$ cat src/rtl/clic_vector_pkg.sv
// Shared types and constants for the CLIC vector fetch unit.
package clic_vector_pkg;

  typedef enum logic [1:0] {
    ST_IDLE,
    ST_REQ,
    ST_WAIT,
    ST_DONE
  } clic_vector_state_type;

  localparam int unsigned TBL_ALIGN_BITS = 6;

  // Table base is forced to a 64-byte boundary; each entry is one 32-bit word.
  function automatic logic [31:0] vec_entry_addr(input logic [31:0] mtvt,
                                                 input logic [11:0] id);
    logic [31:0] base;
    base = mtvt & ~((32'd1 << TBL_ALIGN_BITS) - 32'd1);
    return base + {18'd0, id, 2'b00};
  endfunction

endpackage

$ cat src/rtl/clic_vector_cache.sv
// Single-entry handler-PC cache {valid, id, mtvt, pc}; only built with CLIC_VECTOR_CACHE_EN.
module clic_vector_cache
  import clic_vector_pkg::*;
(
  input  logic        clock,
  input  logic        reset,
  input  logic [11:0] lookup_id_i,
  input  logic [31:0] lookup_mtvt_i,
  output logic        hit_o,
  output logic [31:0] hit_pc_o,
  input  logic        fill_i,
  input  logic [11:0] fill_id_i,
  input  logic [31:0] fill_mtvt_i,
  input  logic [31:0] fill_pc_i
);

  logic        valid_q;
  logic [11:0] id_q;
  logic [31:0] mtvt_q;
  logic [31:0] pc_q;
  logic [31:0] seen_mtvt_q;

  always_ff @(posedge clock or negedge reset) begin
    if (!reset) begin
      valid_q     <= 1'b0;
      id_q        <= '0;
      mtvt_q      <= '0;
      pc_q        <= '0;
      seen_mtvt_q <= '0;
    end else begin
      seen_mtvt_q <= lookup_mtvt_i;
      // A table move wins over a concurrent refill: the fetched word may be stale.
      if (lookup_mtvt_i != seen_mtvt_q) begin
        valid_q <= 1'b0;
      end else if (fill_i) begin
        valid_q <= 1'b1;
        id_q    <= fill_id_i;
        mtvt_q  <= fill_mtvt_i;
        pc_q    <= fill_pc_i;
      end
    end
  end

  assign hit_o    = valid_q && (id_q == lookup_id_i) && (mtvt_q == lookup_mtvt_i);
  assign hit_pc_o = pc_q;

endmodule

$ cat src/rtl/clic_vector.sv
// CLIC vector fetch: latches a pending interrupt id, reads its handler PC from the
// vector table over the data bus and presents it to the core. Optional CLIC_VECTOR_CACHE_EN.
//
// state | meaning
// IDLE  | waiting for an enabled, pending, non-zero interrupt id
// REQ   | one-cycle bus read request to the table entry
// WAIT  | waiting for mem_ready
// DONE  | handler PC valid, held until vec_ack
module clic_vector
  import clic_vector_pkg::*;
(
  input  logic        reset,
  input  logic        clock,
  input  logic        vec_meip,
  input  logic [11:0] vec_meid,
  input  logic        vec_mie,
  input  logic [31:0] vec_mtvt,
  output logic        vec_valid,
  output logic [31:0] vec_pc,
  output logic [11:0] vec_id,
  input  logic        vec_ack,
  output logic        mem_valid,
  output logic        mem_instr,
  output logic [31:0] mem_addr,
  output logic [31:0] mem_wdata,
  output logic [3:0]  mem_wstrb,
  input  logic [31:0] mem_rdata,
  input  logic        mem_ready
);

  clic_vector_state_type state_q;
  logic [11:0] id_q;
  logic [31:0] pc_q;
  logic        valid_q;
  logic        mem_valid_q;
  logic [31:0] addr_q;

  logic        irq_take_d;
  logic [31:0] fetch_addr_d;
  logic [31:0] fetched_pc_d;
  logic        cache_hit;
  logic [31:0] cache_pc;

  assign irq_take_d   = vec_meip && vec_mie && (vec_meid != 12'd0);
  assign fetch_addr_d = vec_entry_addr(vec_mtvt, vec_meid);
  assign fetched_pc_d = mem_rdata & 32'hFFFF_FFFE;

`ifdef CLIC_VECTOR_CACHE_EN
  logic [31:0] mtvt_q;

  always_ff @(posedge clock or negedge reset) begin
    if (!reset) begin
      mtvt_q <= '0;
    end else if (state_q == ST_IDLE && irq_take_d) begin
      mtvt_q <= vec_mtvt;
    end
  end

  clic_vector_cache u_cache (
    .clock         (clock),
    .reset         (reset),
    .lookup_id_i   (vec_meid),
    .lookup_mtvt_i (vec_mtvt),
    .hit_o         (cache_hit),
    .hit_pc_o      (cache_pc),
    .fill_i        (state_q == ST_WAIT && mem_ready),
    .fill_id_i     (id_q),
    .fill_mtvt_i   (mtvt_q),
    .fill_pc_i     (fetched_pc_d)
  );
`else
  assign cache_hit = 1'b0;
  assign cache_pc  = '0;
`endif

  always_ff @(posedge clock or negedge reset) begin
    if (!reset) begin
      state_q     <= ST_IDLE;
      id_q        <= '0;
      pc_q        <= '0;
      valid_q     <= 1'b0;
      mem_valid_q <= 1'b0;
      addr_q      <= '0;
    end else begin
      case (state_q)
        ST_IDLE: begin
          if (irq_take_d) begin
            id_q <= vec_meid;
            if (cache_hit) begin
              pc_q    <= cache_pc;
              valid_q <= 1'b1;
              state_q <= ST_DONE;
            end else begin
              mem_valid_q <= 1'b1;
              addr_q      <= fetch_addr_d;
              state_q     <= ST_REQ;
            end
          end
        end
        ST_REQ: begin
          mem_valid_q <= 1'b0;
          state_q     <= ST_WAIT;
        end
        ST_WAIT: begin
          if (mem_ready) begin
            pc_q    <= fetched_pc_d;
            valid_q <= 1'b1;
            state_q <= ST_DONE;
          end
        end
        ST_DONE: begin
          // Leaving DONE always passes through IDLE before the next latch.
          if (vec_ack) begin
            valid_q <= 1'b0;
            state_q <= ST_IDLE;
          end
        end
        default: state_q <= ST_IDLE;
      endcase
    end
  end

  assign vec_valid = valid_q;
  assign vec_pc    = pc_q;
  assign vec_id    = id_q;
  assign mem_valid = mem_valid_q;
  assign mem_addr  = addr_q;
  assign mem_instr = 1'b0;
  assign mem_wdata = '0;
  assign mem_wstrb = '0;

endmodule

$ cat config.mk
export PLATFORM = ihp-sg13g2
export DESIGN_NAME = clic_vector
export DESIGN_NICKNAME = d
export VERILOG_FILES = /design/src/rtl/clic_vector_pkg.sv /design/src/rtl/clic_vector_cache.sv /design/src/rtl/clic_vector.sv
export SDC_FILE = /design/constraint.sdc
export NUM_CORES = 1
export LEC_CHECK = 0
export ABC_AREA = 1
export BUFFER_PORTS_ARGS = -buffer_cell sg13g2_buf_2
export CAP_MARGIN = 20
export CORE_AREA = 18 18 165 168
export DETAILED_ROUTE_END_ITERATION = 7
export DIE_AREA = 0 0 183 186
export GPL_TIMING_DRIVEN = 1
export PLACE_DENSITY = 0.55
export SYNTH_ARGS = -nofsm -noshare
export SYNTH_HDL_FRONTEND = slang
export SYNTH_HIERARCHICAL = 1
export SYNTH_SLANG_ARGS = --single-unit
$ cat constraint.sdc
create_clock -name clock -period 2.04 [get_ports clock]
set_input_delay 0.204 -clock clock [delete_from_list [all_inputs] [get_ports clock]]
set_output_delay 0.204 -clock clock [all_outputs]
set_load 0.01 [all_outputs]
### After elaboration in Yosys (flattened, before gate mapping)

Index checks and enable logic that the tools add are counted.

* RAM bits: 0
* output and inout port bits: 115
* word-level logic and storage cells: 33
* memory bits (read-only): 0
* memories kept: 0
* register bits after elaboration: 79
* input port bits: 82
* latch bits: 0

* bitwise logic cells: 0
* $lt $le $gt $ge: 0
* divide/modulo/power cells: 0
* $add $sub $neg: 1
* shifts and indexed selects: 0
* equality and inequality tests: 6
* multiply operators: 0
* multiplexer cells: 9
* reductions and logical operators: 11

Operator list (count)
* 32-bit by 14-bit adder with 32-bit output: 1
* 12-bit nonzero test: 1
* 2-bit case mux with 4 select lines: 1
* 2-bit two-way mux: 3
* 2-bit != test, second input constant: 3
* 2-bit AND reduction: 3
* 3-bit AND reduction: 2
* 2-bit equality test, second input constant: 2
* 1-bit case mux with 2 select lines: 2
* 2-bit nonzero test: 2
* 1-bit two-way mux: 3
* 2-bit by 1-bit equality test with 1-bit output, second input constant: 1
* 1-bit logical AND: 2
* 2-bit zero test: 1

### Longest topological paths before layout

Gate-level depths: netlist of the first run.

* word-level depth: 4
* mapped depth: 18
* mapped depth without buffers: 18

### Worst setup path before layout of the first run

OpenSTA, ideal clock, no wires.

* kind: input port to flip-flop
* from: input vec_mtvt[6]
* to: register addr_q[31], in the netlist mem_addr[31]
* arrival: 1.870 ns
* setup slack: 0.052 ns
* buffers on the path: 0
* stages: 18
* library setup time: 0.118 ns
* required time: 1.922 ns
* cell sequence: nand2_2 o21ai_1 nand2_1 nand2_2 nand2_2 nand2_2 nand3_1 nand2_1 nand2_2 nand2_2 nand4_1 nor3_2 nand4_1 nor3_2 nand2_2 nand2_1 nand3_1 nand2_1

* cells in the longest elaborated chain, start to end: 1

RTL lines
* from (decl): line clic_vector.sv:17 `input logic [31:0] vec_mtvt,`
* 32-bit by 14-bit adder with 32-bit output: line clic_vector_pkg.sv:18 `return base + {18'd0, id, 2'b00};`
* to (signal assigned): line clic_vector.sv:95 `addr_q <= fetch_addr_d;`
* to (decl): line clic_vector.sv:36 `logic [31:0] addr_q;`

Every way passes these cells.
A chain may end at the register's enable or synchronous reset.

### Worst setup path after layout of the first run

Ends and elaborated chain as after synthesis.

==> results of run 1 <==
==> timing repair <==
action,4_1_cts,5_1_grt
endpoints found under the setup margin,0,1
endpoints found under the hold margin,0,0
gates resized for setup,0,0
hold buffers,0,0
setup buffers,0,1
==> per-layer routing <==
layer	wire, um	part of all wire	up-vias
Metal1	-	-	1516
Metal2	6580	0.44	1235
Metal3	8160	0.55	8
Metal4	82	0.0055	0
Metal5	0	0	-
==> worst max-delay path: stages <==
cell and delay, ns:
buf_2 0.07, nand2_2 0.06, o21ai_1 0.14, nand2_1 0.09
nand2_2 0.05, nand2_2 0.06, nand2_2 0.04, nand3_1 0.09
nand2_1 0.06, nand2_2 0.06, nand2_2 0.06, nand4_1 0.14
nor3_2 0.14, nand4_1 0.21, nor3_2 0.15, buf_8 0.11
nand2_2 0.04, nand2_1 0.04, nand3_1 0.06, nand2_1 0.04
==> layout make-up <==
cell class | instances | share of cell area
Multi-Input combinational cell | 203 | 0.257
Clock inverter | 7 | 0.00441
Clock buffer | 17 | 0.0867
Inverter | 24 | 0.0153
Sequential cell | 73 | 0.414
Tie cell | 40 | 0.0336
Timing Repair Buffer | 185 | 0.189
==> layout by cell type (no fill, tap or decap), types with 20 or more instances in the layout <==
master,instances
a21oi_1,20
buf_1,35
buf_2,149
dfrbpq_1,73
inv_1,30
mux2_1,39
nand2_1,48
nor2_1,21
o21ai_1,22
tielo,40
==> per-stage QoR <==
stage	hold slack, ns	instance area, um^2	TNS (ns)	utilization
final	0.104	8640	0	0.400
after global routing	0.0772	8640	0	0.400
after CTS	0.0829	8610	0	0.399
after detailed placement	0.281	7830	-0.187	0.363
after global placement	0.280	7830	-0.0864	0.363
after floorplan	0.293	6630	0	-
==> how the worst min path moves through the flow <==
| stage | start | to | depth (start not counted) |
|---|---|---|---|
| 2_1_floorplan | mem_addr[6] | mem_addr[6] | 2 |
| 3_3_place_gp | vec_id[10] | vec_id[10] | 2 |
| 3_5_place_dp | mem_addr[8] | mem_addr[8] | 2 |
| 4_1_cts | mem_rdata[22] | vec_pc[22] | 2 |
| 5_1_grt | mem_rdata[20] | vec_pc[20] | 2 |
| 6_report | mem_rdata[22] | vec_pc[22] | 2 |
==> registers in the layout, indices dropped and copies added (netlist names) <==
name / flops
vec_pc: 31
mem_addr: 26
vec_id: 12
state_q: 2
mem_valid: 1
vec_valid: 1
==> logic make-up (layout without fill, tap and decap cells) <==
family / after synthesis / after routing / share of synthesized area
flip-flops: 73 / 73 / 0.564
XOR/XNOR: 19 / 19 / 0.0435
multiplexers: 39 / 39 / 0.112
AO/OA/AOI/OAI: 42 / 42 / 0.0601
other: 1 / 40 / 0.00114
buffers and inverters: 79 / 233 / 0.0849
AND/OR/NAND/NOR: 103 / 103 / 0.135
==> power groups by stage <==
stage	clock [mW]	combinational (mW)	sequential, mW
2_1_floorplan	0	0.603	3.25
3_3_place_gp	0	1.51	3.14
3_5_place_dp	0	1.50	3.15
4_1_cts	1.71	1.51	3.14
5_1_grt	1.77	1.63	3.20
6_report	1.68	1.48	3.13
==> impl_metrics.yaml, run 1 <==
clock_tree:
  clockBufferDepth: 2
  clockRootBuffer: "buf_8"
  cts_tree: "done"
  numCtsBuffers: 17
  cts_htree_levels: 4
  clock_latency_ns: 0.29
  numClockSinks: 73
  cts.clk_slew.worst_paths_ns: 0.03
critical_path:
  cp-start-kind: "primary input"
  rrSetupSlack_ns: 0.57
  r2r-end: "mem_addr[24]"
  required_ns: 2.21
  cp.arrival_ns: 1.91
  cp_max_fo: 6
  worstSetupPathType: "primary input to flop"
  startpoint: "vec_mtvt[6]"
  r2r_start: "state_q[0]"
  reg2reg_depth: 9
  cp-end-kind: "flop"
  timing.critical_path.to: "mem_addr[31]"
yosys:
  ys_seq_elements: 73
  avgSynthCellArea_um2: 17.8
  synth_top_cell_by_area: "dfrbpq_1"
  synth_common_cells: "dfrbpq_1 (73), buf_1 (54), nand2_1 (48)"
  synth.top_cell.area_share: 0.564
  ys_seq_area_frac: 0.564
  ys_types: 23
  yosysMostFrequentCell: "dfrbpq_1"
  syn_area_um2: 6340
  ys.flop_type: "dfrbpq_1"
  yosys_warnings: 3
  syn_inst: 356
  ys_top_cells_by_area: "dfrbpq_1 (56%), mux2_1 (11%), buf_1 (6.2%)"
min_path:
  hold_path.class: "primary input to flop"
floorplanning:
  start_util: 0.294
  coreArea_um2: 21600
  taps: 0
  io_pins: 197
  die_x_um: 183
  die_h_um: 186
  fp.dieArea_um2: 34000
  rows: 39
global_routing:
  grt_pass1_vias: 3090
  use_metal2: 0.122
  grt_max_degree: 17
  antenna_found_initial: 0
  top_usage_layer: "Metal2"
  metal3_usage: 0.113
  grt_pass1_wl_mm: 21.7
  grt.overflow.total: 0
  gr-usage-all-layers: 0.0588
  use_metal4: 0
timing:
  min_period_ns: 1.74
  hold_viol: 0
  finalSetupViolCount: 0
  slew_headroom: 0.840
  drv_fanout: 1
  tightest_slew_ns: 0.400
  slew_violations: 0
  finalCritPeriodShare: 0.851
  fin_worst_skew_ns: 0.00392
  setup_slack_ns: 0.305
  rsz0062_at_grt: "no"
  fmax_mhz: 576
power_and_ir_drop:
  leakage_nw: 870
  power_density_nw_per_um2: 729
  seq_power_share: 0.498
  p_int_mw: 4.86
  max-vdd-ir-drop_mv: 26.5
  p_sw_frac: 0.228
  power_mw: 6.30
  p_sw_mw: 1.43
  power.share.clock: 0.266
  power_frac_comb: 0.236
run:
  drv_cap: 0
place:
  place_inst: 524
  io_buffers: 149
  gp_congestion: 0.589
  hpwl_mm: 12.5
  pre_cts_slack_ns: -0.0520
layout:
  area_growth_pct: 36.1
  fillers: 1341
  multi_input_area_um2: 2220
  seqCellArea_um2: 3580
  nNetsFinal: 626
  num_antenna_cells: 0
  final_cells: 549
  drive_gt1_frac: 0.324
detailed_routing:
  drc: 0
  postRouteAntennaNets: 0
  wl_mm: 14.8
  wl_per_cell_um: 27.0
  drt_iter0_drc: 91
  via_count: 2759
  viasPerCell: 5.03
  drt_first_pass_iters: 4
status:
  violations: "max-fanout violations"
  status: "finished, violations left"
Power figures use the tool's default switching activity.
==> run 2, diff against run 1 <==
--- a/config.mk
+++ b/config.mk
@@ -5,12 +5,12 @@
 export SDC_FILE = /design/constraint.sdc
 export NUM_CORES = 1
 export LEC_CHECK = 0
-export ABC_AREA = 1
+export ABC_AREA = 0
 export BUFFER_PORTS_ARGS = -buffer_cell sg13g2_buf_2
 export CAP_MARGIN = 20
-export CORE_AREA = 18 18 165 168
+export CORE_AREA = 18 18 168 171
 export DETAILED_ROUTE_END_ITERATION = 7
-export DIE_AREA = 0 0 183 186
+export DIE_AREA = 0 0 186 189
 export GPL_TIMING_DRIVEN = 1
 export PLACE_DENSITY = 0.55
 export SYNTH_ARGS = -nofsm -noshare
==> constraint.sdc (replaced) <==
create_clock -name clock -period 2.04 [get_ports clock]
set_input_delay 0.204 -clock clock [delete_from_list [all_inputs] [get_ports clock]]
set_output_delay 0.204 -clock clock [all_outputs]
set_load 0.005 [all_outputs]
==> run 2 against run 1 <==
Against the previous run:
- the run still ends with max-fanout violations unresolved
- sequential power about the same
- synthesized cell count up 2.5%
- clock skew decreased by 0.0010 ns
- global-route usage increased by 0.17 points
- critical endpoint is now mem_addr[12]
- largest cell class unchanged
- largest power group unchanged
- highest routed layer unchanged
==> impl_metrics.yaml, run 2 <==
clock_tree:
  post_cts_resized: 0
  clock_latency_ns: 0.29
  numClockSinks: 73
  cts_tree: "done"
  post-cts-setup-buffers: 0
  cts_hold_buf: 0
  cts_htree_levels: 4
  clockRootBuffer: "buf_8"
  cts.clk_slew.worst_paths_ns: 0.03
  clockBufferDepth: 2
  numCtsBuffers: 17
yosys:
  ys_top_cells_by_area: "dfrbpq_1 (54%), mux2_1 (11%), buf_1 (6.0%)"
  synth.top_cell.area_share: 0.538
  synth_xor_area_frac: 0.0611
  ys.flop_type: "dfrbpq_1"
  synth_compound_area_frac: 0.0908
  synthMuxAreaShare: 0.115
  ys_seq_elements: 73
  synth_comb_area_leader: "simple AND/OR/NAND/NOR gates"
  ys_seq_area_frac: 0.538
  yosysMostFrequentCell: "dfrbpq_1"
  synth_common_cells: "dfrbpq_1 (73), buf_1 (55), mux2_1 (42)"
  avgSynthCellArea_um2: 18.2
  yosys.area_share.simple: 0.123
  synth_top_cell_by_area: "dfrbpq_1"
  syn_area_um2: 6650
  syn_inst: 365
  yosys_warnings: 3
  ys_types: 29
detailed_routing:
  drt_first_pass_iters: 4
  wl_per_cell_um: 28.8
  via_count: 2933
  viasPerCell: 5.31
  postRouteAntennaNets: 0
  wl_mm: 15.9
  drc: 0
  drt_iter0_drc: 126
layout:
  final_cells: 552
  drive_gt1_frac: 0.312
  area_growth_pct: 33.8
  num_antenna_cells: 0
  nNetsFinal: 629
  largest_reg_flops: 31
  final_common_cell: "buf_2"
  final_cell_mix: "buf_2 (153), dfrbpq_1 (73), mux2_1 (42)"
timing:
  slew_headroom: 0.853
  drv_fanout: 1
  finalSetupViolCount: 0
  slew_violations: 0
  fin_hold_ws_ns: 0.103
  fin_worst_skew_ns: 0.00288
  tightest_slew_ns: 0.368
  fin_setup_tns_ns: 0
  hold_viol: 0
  min_period_ns: 1.33
  rsz0062_at_grt: "no"
  finalCritPeriodShare: 0.650
  setup_slack_ns: 0.713
  fmax_mhz: 754
global_routing:
  grt_pass1_wl_mm: 23.6
  grt.overflow.total: 0
  grt_pass1_vias: 3296
  grt_max_degree: 17
  gr-usage-all-layers: 0.0605
  antenna_found_initial: 0
power_and_ir_drop:
  leakage_nw: 919
  power_mw: 6.14
  power_density_nw_per_um2: 689
  max-vdd-ir-drop_mv: 8.35
floorplanning:
  io_pins: 197
  die_x_um: 186
  rows: 40
  start_util: 0.294
  fp.dieArea_um2: 35200
  coreArea_um2: 22600
  die_h_um: 189
  taps: 0
min_path:
  min_from: "mem_rdata[5]"
  hold_path.class: "primary input to flop"
critical_path:
  required_ns: 2.19
  cp.arrival_ns: 1.48
  worstSetupPathType: "primary input to flop"
  cp-end-kind: "flop"
  startpoint: "vec_meid[5]"
  r2r_start: "state_q[0]"
  cp-start-kind: "primary input"
  cp_max_fo: 6
place:
  hpwl_mm: 13.3
  gp_congestion: 0.546
  pre_cts_slack_ns: 0.390
  place_inst: 528
  io_buffers: 149
status:
  violations: "max-fanout violations"
  status: "finished, violations left"
run:
  drv_cap: 0
[run 2: cell types whose count changed in the layout (fill, tap and decap cells not counted), moves of 9 or more]
cell / delta
xor2_1: +9
inv_1: -13
nor2_1: -10
o21ai_1: +16
nand2_1: -15
[run 2: worst paths after layout]
check	cells after the start	end	slack, ns
max	9	mem_addr[12]	0.71
min	2	vec_pc[5]	0.10
max reg2reg	7	mem_addr[13]	0.76
min reg2reg	2	vec_id[8]	0.28
max in group asynchronous	4	vec_pc[7]	1.26
min in group asynchronous	1	vec_pc[2]	0.16
[run 2: cell families (layout without fill, tap and decap cells)]
family | Yosys count | count (layout)
buffers and inverters | 67 | 215
other | 1 | 40
xor gates and xnor gates | 28 | 28
AOI/OAI and AO/OA | 62 | 62
and+or+nand+nor | 92 | 92
muxes | 42 | 42
DFF | 73 | 73
[run 2: routing by layer]
metal / vias up / wire, um / part of all wire / global-route usage
Metal1: 1597 / - / - / -
Metal3: 18 / 8530 / 0.54 / 0.115
Metal5: - / 0 / 0 / 0
Metal4: 0 / 43 / 0.0027 / 0
Metal2: 1318 / 7350 / 0.46 / 0.127
[run 2: critical path, cell delays in order]
cell	delay, ns
buf_2	0.09
nor2_1	0.13
nor2_1	0.09
a221oi_1	0.25
buf_1	0.19
a21oi_1	0.14
a21oi_1	0.17
xnor2_1	0.11
o21ai_1	0.10
[run 2: stage by stage]
step / utilization / area (um^2)
finish: 0.393 / 8900
CTS: 0.393 / 8900
global placement: 0.358 / 8110
global route: 0.393 / 8900
detailed placement: 0.358 / 8110
floorplan: - / 6940
[run 2: power by group]
part	internal, mW	switching, mW
combinational	0.775	0.567
clock	1.18	0.498
sequential	2.89	0.227
total	4.84	1.29
[run 2: layout make-up]
class                           instances  area (um^2)
Multi-Input combinational cell        224         2590
Inverter                               10         54.4
Clock buffer                           17          749
Tie cell                               40          290
Fill cell                            1411        13700
Timing Repair Buffer                  181         1600
Clock inverter                          7         38.1
Sequential cell                        73         3580
==> run 3, diff against run 2 <==
--- a/config.mk
+++ b/config.mk
@@ -5,12 +5,12 @@
 export SDC_FILE = /design/constraint.sdc
 export NUM_CORES = 1
 export LEC_CHECK = 0
-export ABC_AREA = 0
+export ABC_AREA = 1
 export BUFFER_PORTS_ARGS = -buffer_cell sg13g2_buf_2
 export CAP_MARGIN = 20
-export CORE_AREA = 18 18 168 171
+export CORE_AREA = 18 18 165 168
 export DETAILED_ROUTE_END_ITERATION = 7
-export DIE_AREA = 0 0 186 189
+export DIE_AREA = 0 0 183 186
 export GPL_TIMING_DRIVEN = 1
 export PLACE_DENSITY = 0.55
 export SYNTH_ARGS = -nofsm -noshare
==> constraint.sdc (replaced) <==
create_clock -name clock -period 1.1 [get_ports clock]
set_input_delay 0.11 -clock clock [delete_from_list [all_inputs] [get_ports clock]]
set_output_delay 0.11 -clock clock [all_outputs]
set_load 0.005 [all_outputs]
==> run 3 against run 2 <==
Against the previous run:
- the flow finishes with violations (max-fanout violations, negative setup slack)
- critical path depth rose by 17
- non-clock buffer count rose by 156
- design area grew 15%
- die area down 3.2%
- combinational power is 110% higher
- clock skew increased by 0.0016 ns
- wire length rose by 14%
- cell count increased by 27%
- via count is 19% higher
- clock-buffer cell count did not move
- largest power group unchanged
- highest routed layer unchanged
==> impl_metrics.yaml, run 3 (same netlist as run 1, synthesis figures left out) <==
power_and_ir_drop:
  seq_power_share: 0.493
  p_int_mw: 9.24
  power_frac_comb: 0.242
  power.share.clock: 0.265
  p_sw_frac: 0.217
  leakage_nw: 799
  p_sw_mw: 2.55
  max-vdd-ir-drop_mv: 12.6
  power_density_nw_per_um2: 1150
detailed_routing:
  drc: 0
  viasPerCell: 5.00
  wl_mm: 18.2
  postRouteAntennaNets: 0
  wl_metal4_um: 729
  drt_iter0_drc: 133
  top_layer: "Metal4"
  wl_per_cell_um: 25.9
  via_count: 3504
  metal3_length_mm: 8.90
  metal2_length_mm: 8.55
  drt_first_pass_iters: 4
critical_path:
  slowest_delay_ns: 0.09
  crit_path_frequent_cell: "buf_1"
  reg2reg_depth: 8
  r2r-end: "mem_addr[29]"
  worstSetupPathType: "primary input to flop"
  rrSetupSlack_ns: 0.07
  r2r_start: "state_q[0]"
  required_ns: 1.26
  cp.arrival_ns: 1.97
  cp-end-kind: "flop"
  crit_slowest_cell: "buf_1"
  cp_max_fo: 2
  cp-start-kind: "primary input"
min_path:
  min_to: "mem_addr[29]"
  min_from: "vec_mtvt[29]"
  hold_path.class: "primary input to flop"
  hold_depth: 3
floorplanning:
  fp.dieArea_um2: 34000
  start_util: 0.294
  taps: 0
  rows: 39
  die_x_um: 183
  coreArea_um2: 21600
  die_h_um: 186
  io_pins: 197
global_routing:
  gr-usage-all-layers: 0.0673
  antenna_found_initial: 0
  grt_max_degree: 17
  grt_pass1_wl_mm: 25.1
  grt.overflow.total: 0
  grt_pass1_vias: 3664
layout:
  largest_reg_flops: 31
  drive_gt1_frac: 0.310
  area_growth_pct: 61.3
  final_common_cell: "buf_2"
  nNetsFinal: 778
  final_util: 0.474
  fillers: 1226
  num_antenna_cells: 0
  final_cell_mix: "buf_2 (159), buf_1 (139), dfrbpq_1 (73)"
timing:
  fin_setup_tns_ns: -6.80
  fin_worst_skew_ns: 0.00449
  slew_headroom: 0.907
  finalSetupViolCount: 18
  finalCritPeriodShare: 1.64
  min_period_ns: 1.81
  fmax_mhz: 554
  fin_hold_ws_ns: 0.0148
  slew_violations: 0
  tightest_slew_ns: 0.232
  hold_viol: 0
  drv_fanout: 1
  rsz0062_at_grt: "yes"
  setup_slack_ns: -0.705
clock_tree:
  cts_htree_levels: 4
  clockBufferDepth: 2
  numClockSinks: 73
  clock_latency_ns: 0.29
  cts.clk_slew.worst_paths_ns: 0.03
  numCtsBuffers: 17
  clockRootBuffer: "buf_8"
  cts_tree: "done"
place:
  io_buffers: 149
  hpwl_mm: 12.9
  gp_congestion: 0.571
status:
  status: "finished, violations left"
  violations: "max-fanout violations, negative setup slack"
run:
  drv_cap: 0
==> run 3: stage by stage <==
step,power [mW],cells,worst slack (ns),cell area [um^2]
5_1_grt,12.4,701,-0.797,10200
3_5_place_dp,8.52,579,-0.765,8360
2_1_floorplan,6.90,395,-0.794,6630
4_1_cts,11.8,668,-0.401,9860
3_3_place_gp,8.50,579,-0.681,8360
6_report,11.8,701,-0.705,10200
==> run 3: final cells by class <==
| type | count | area [um^2] | share of cell area |
|---|---|---|---|
| clock inverters | 7 | 38.1 | 0.00372 |
| clock buffers | 17 | 749 | 0.0732 |
| tie cells | 40 | 290 | 0.0284 |
| repair buffers | 337 | 3160 | 0.309 |
| flip-flops and latches | 73 | 3580 | 0.349 |
| inverters | 24 | 136 | 0.0133 |
| multi-input cells | 203 | 2280 | 0.223 |
==> run 3: critical path, delay by kind of cell <==
kind	cells	cell delay (ns)
buf+inv	22	1.56
simple gates	2	0.14
compound gates	1	0.09
xor+xnor	1	0.07
==> run 3: how the worst max path moves through the flow <==
| stage | cells after the start | from | slack, ns | end |
|---|---|---|---|---|
| finish | 26 | vec_mtvt[7] | -0.71 | mem_addr[7] |
| global route | 26 | vec_mtvt[7] | -0.80 | mem_addr[7] |
| CTS | 20 | vec_mtvt[6] | -0.40 | mem_addr[30] |
| detailed placement | 19 | vec_mtvt[6] | -0.76 | mem_addr[26] |
| global placement | 20 | vec_mtvt[6] | -0.68 | mem_addr[31] |
| floorplan | 18 | vec_mtvt[6] | -0.79 | mem_addr[31] |
==> run 3: metal layers <==
metal | vias up | GRT usage
Metal3 | 89 | 0.121
Metal2 | 1592 | 0.150
Metal5 | - | 0
Metal4 | 0 | 0.00135
Metal1 | 1823 | -
==> run 3: power groups by stage <==
stage	Combinational (mW)	Clock, mW	Sequential [mW]
floorplan	1.09	0	5.80
global placement	2.68	0	5.82
detailed placement	2.69	0	5.82
CTS	2.81	3.16	5.81
global route	3.16	3.29	5.92
finish	2.85	3.12	5.82
==> run 3: repair_timing <==
item                                    4_1_cts  5_1_grt
hold buffers                                 15        9
endpoints found under the hold margin        15        9
pin swaps                                     7       17
gates cloned                                  0        0
gates resized for setup                      19       13
endpoints found under the setup margin       19       22
setup buffers                                62       49
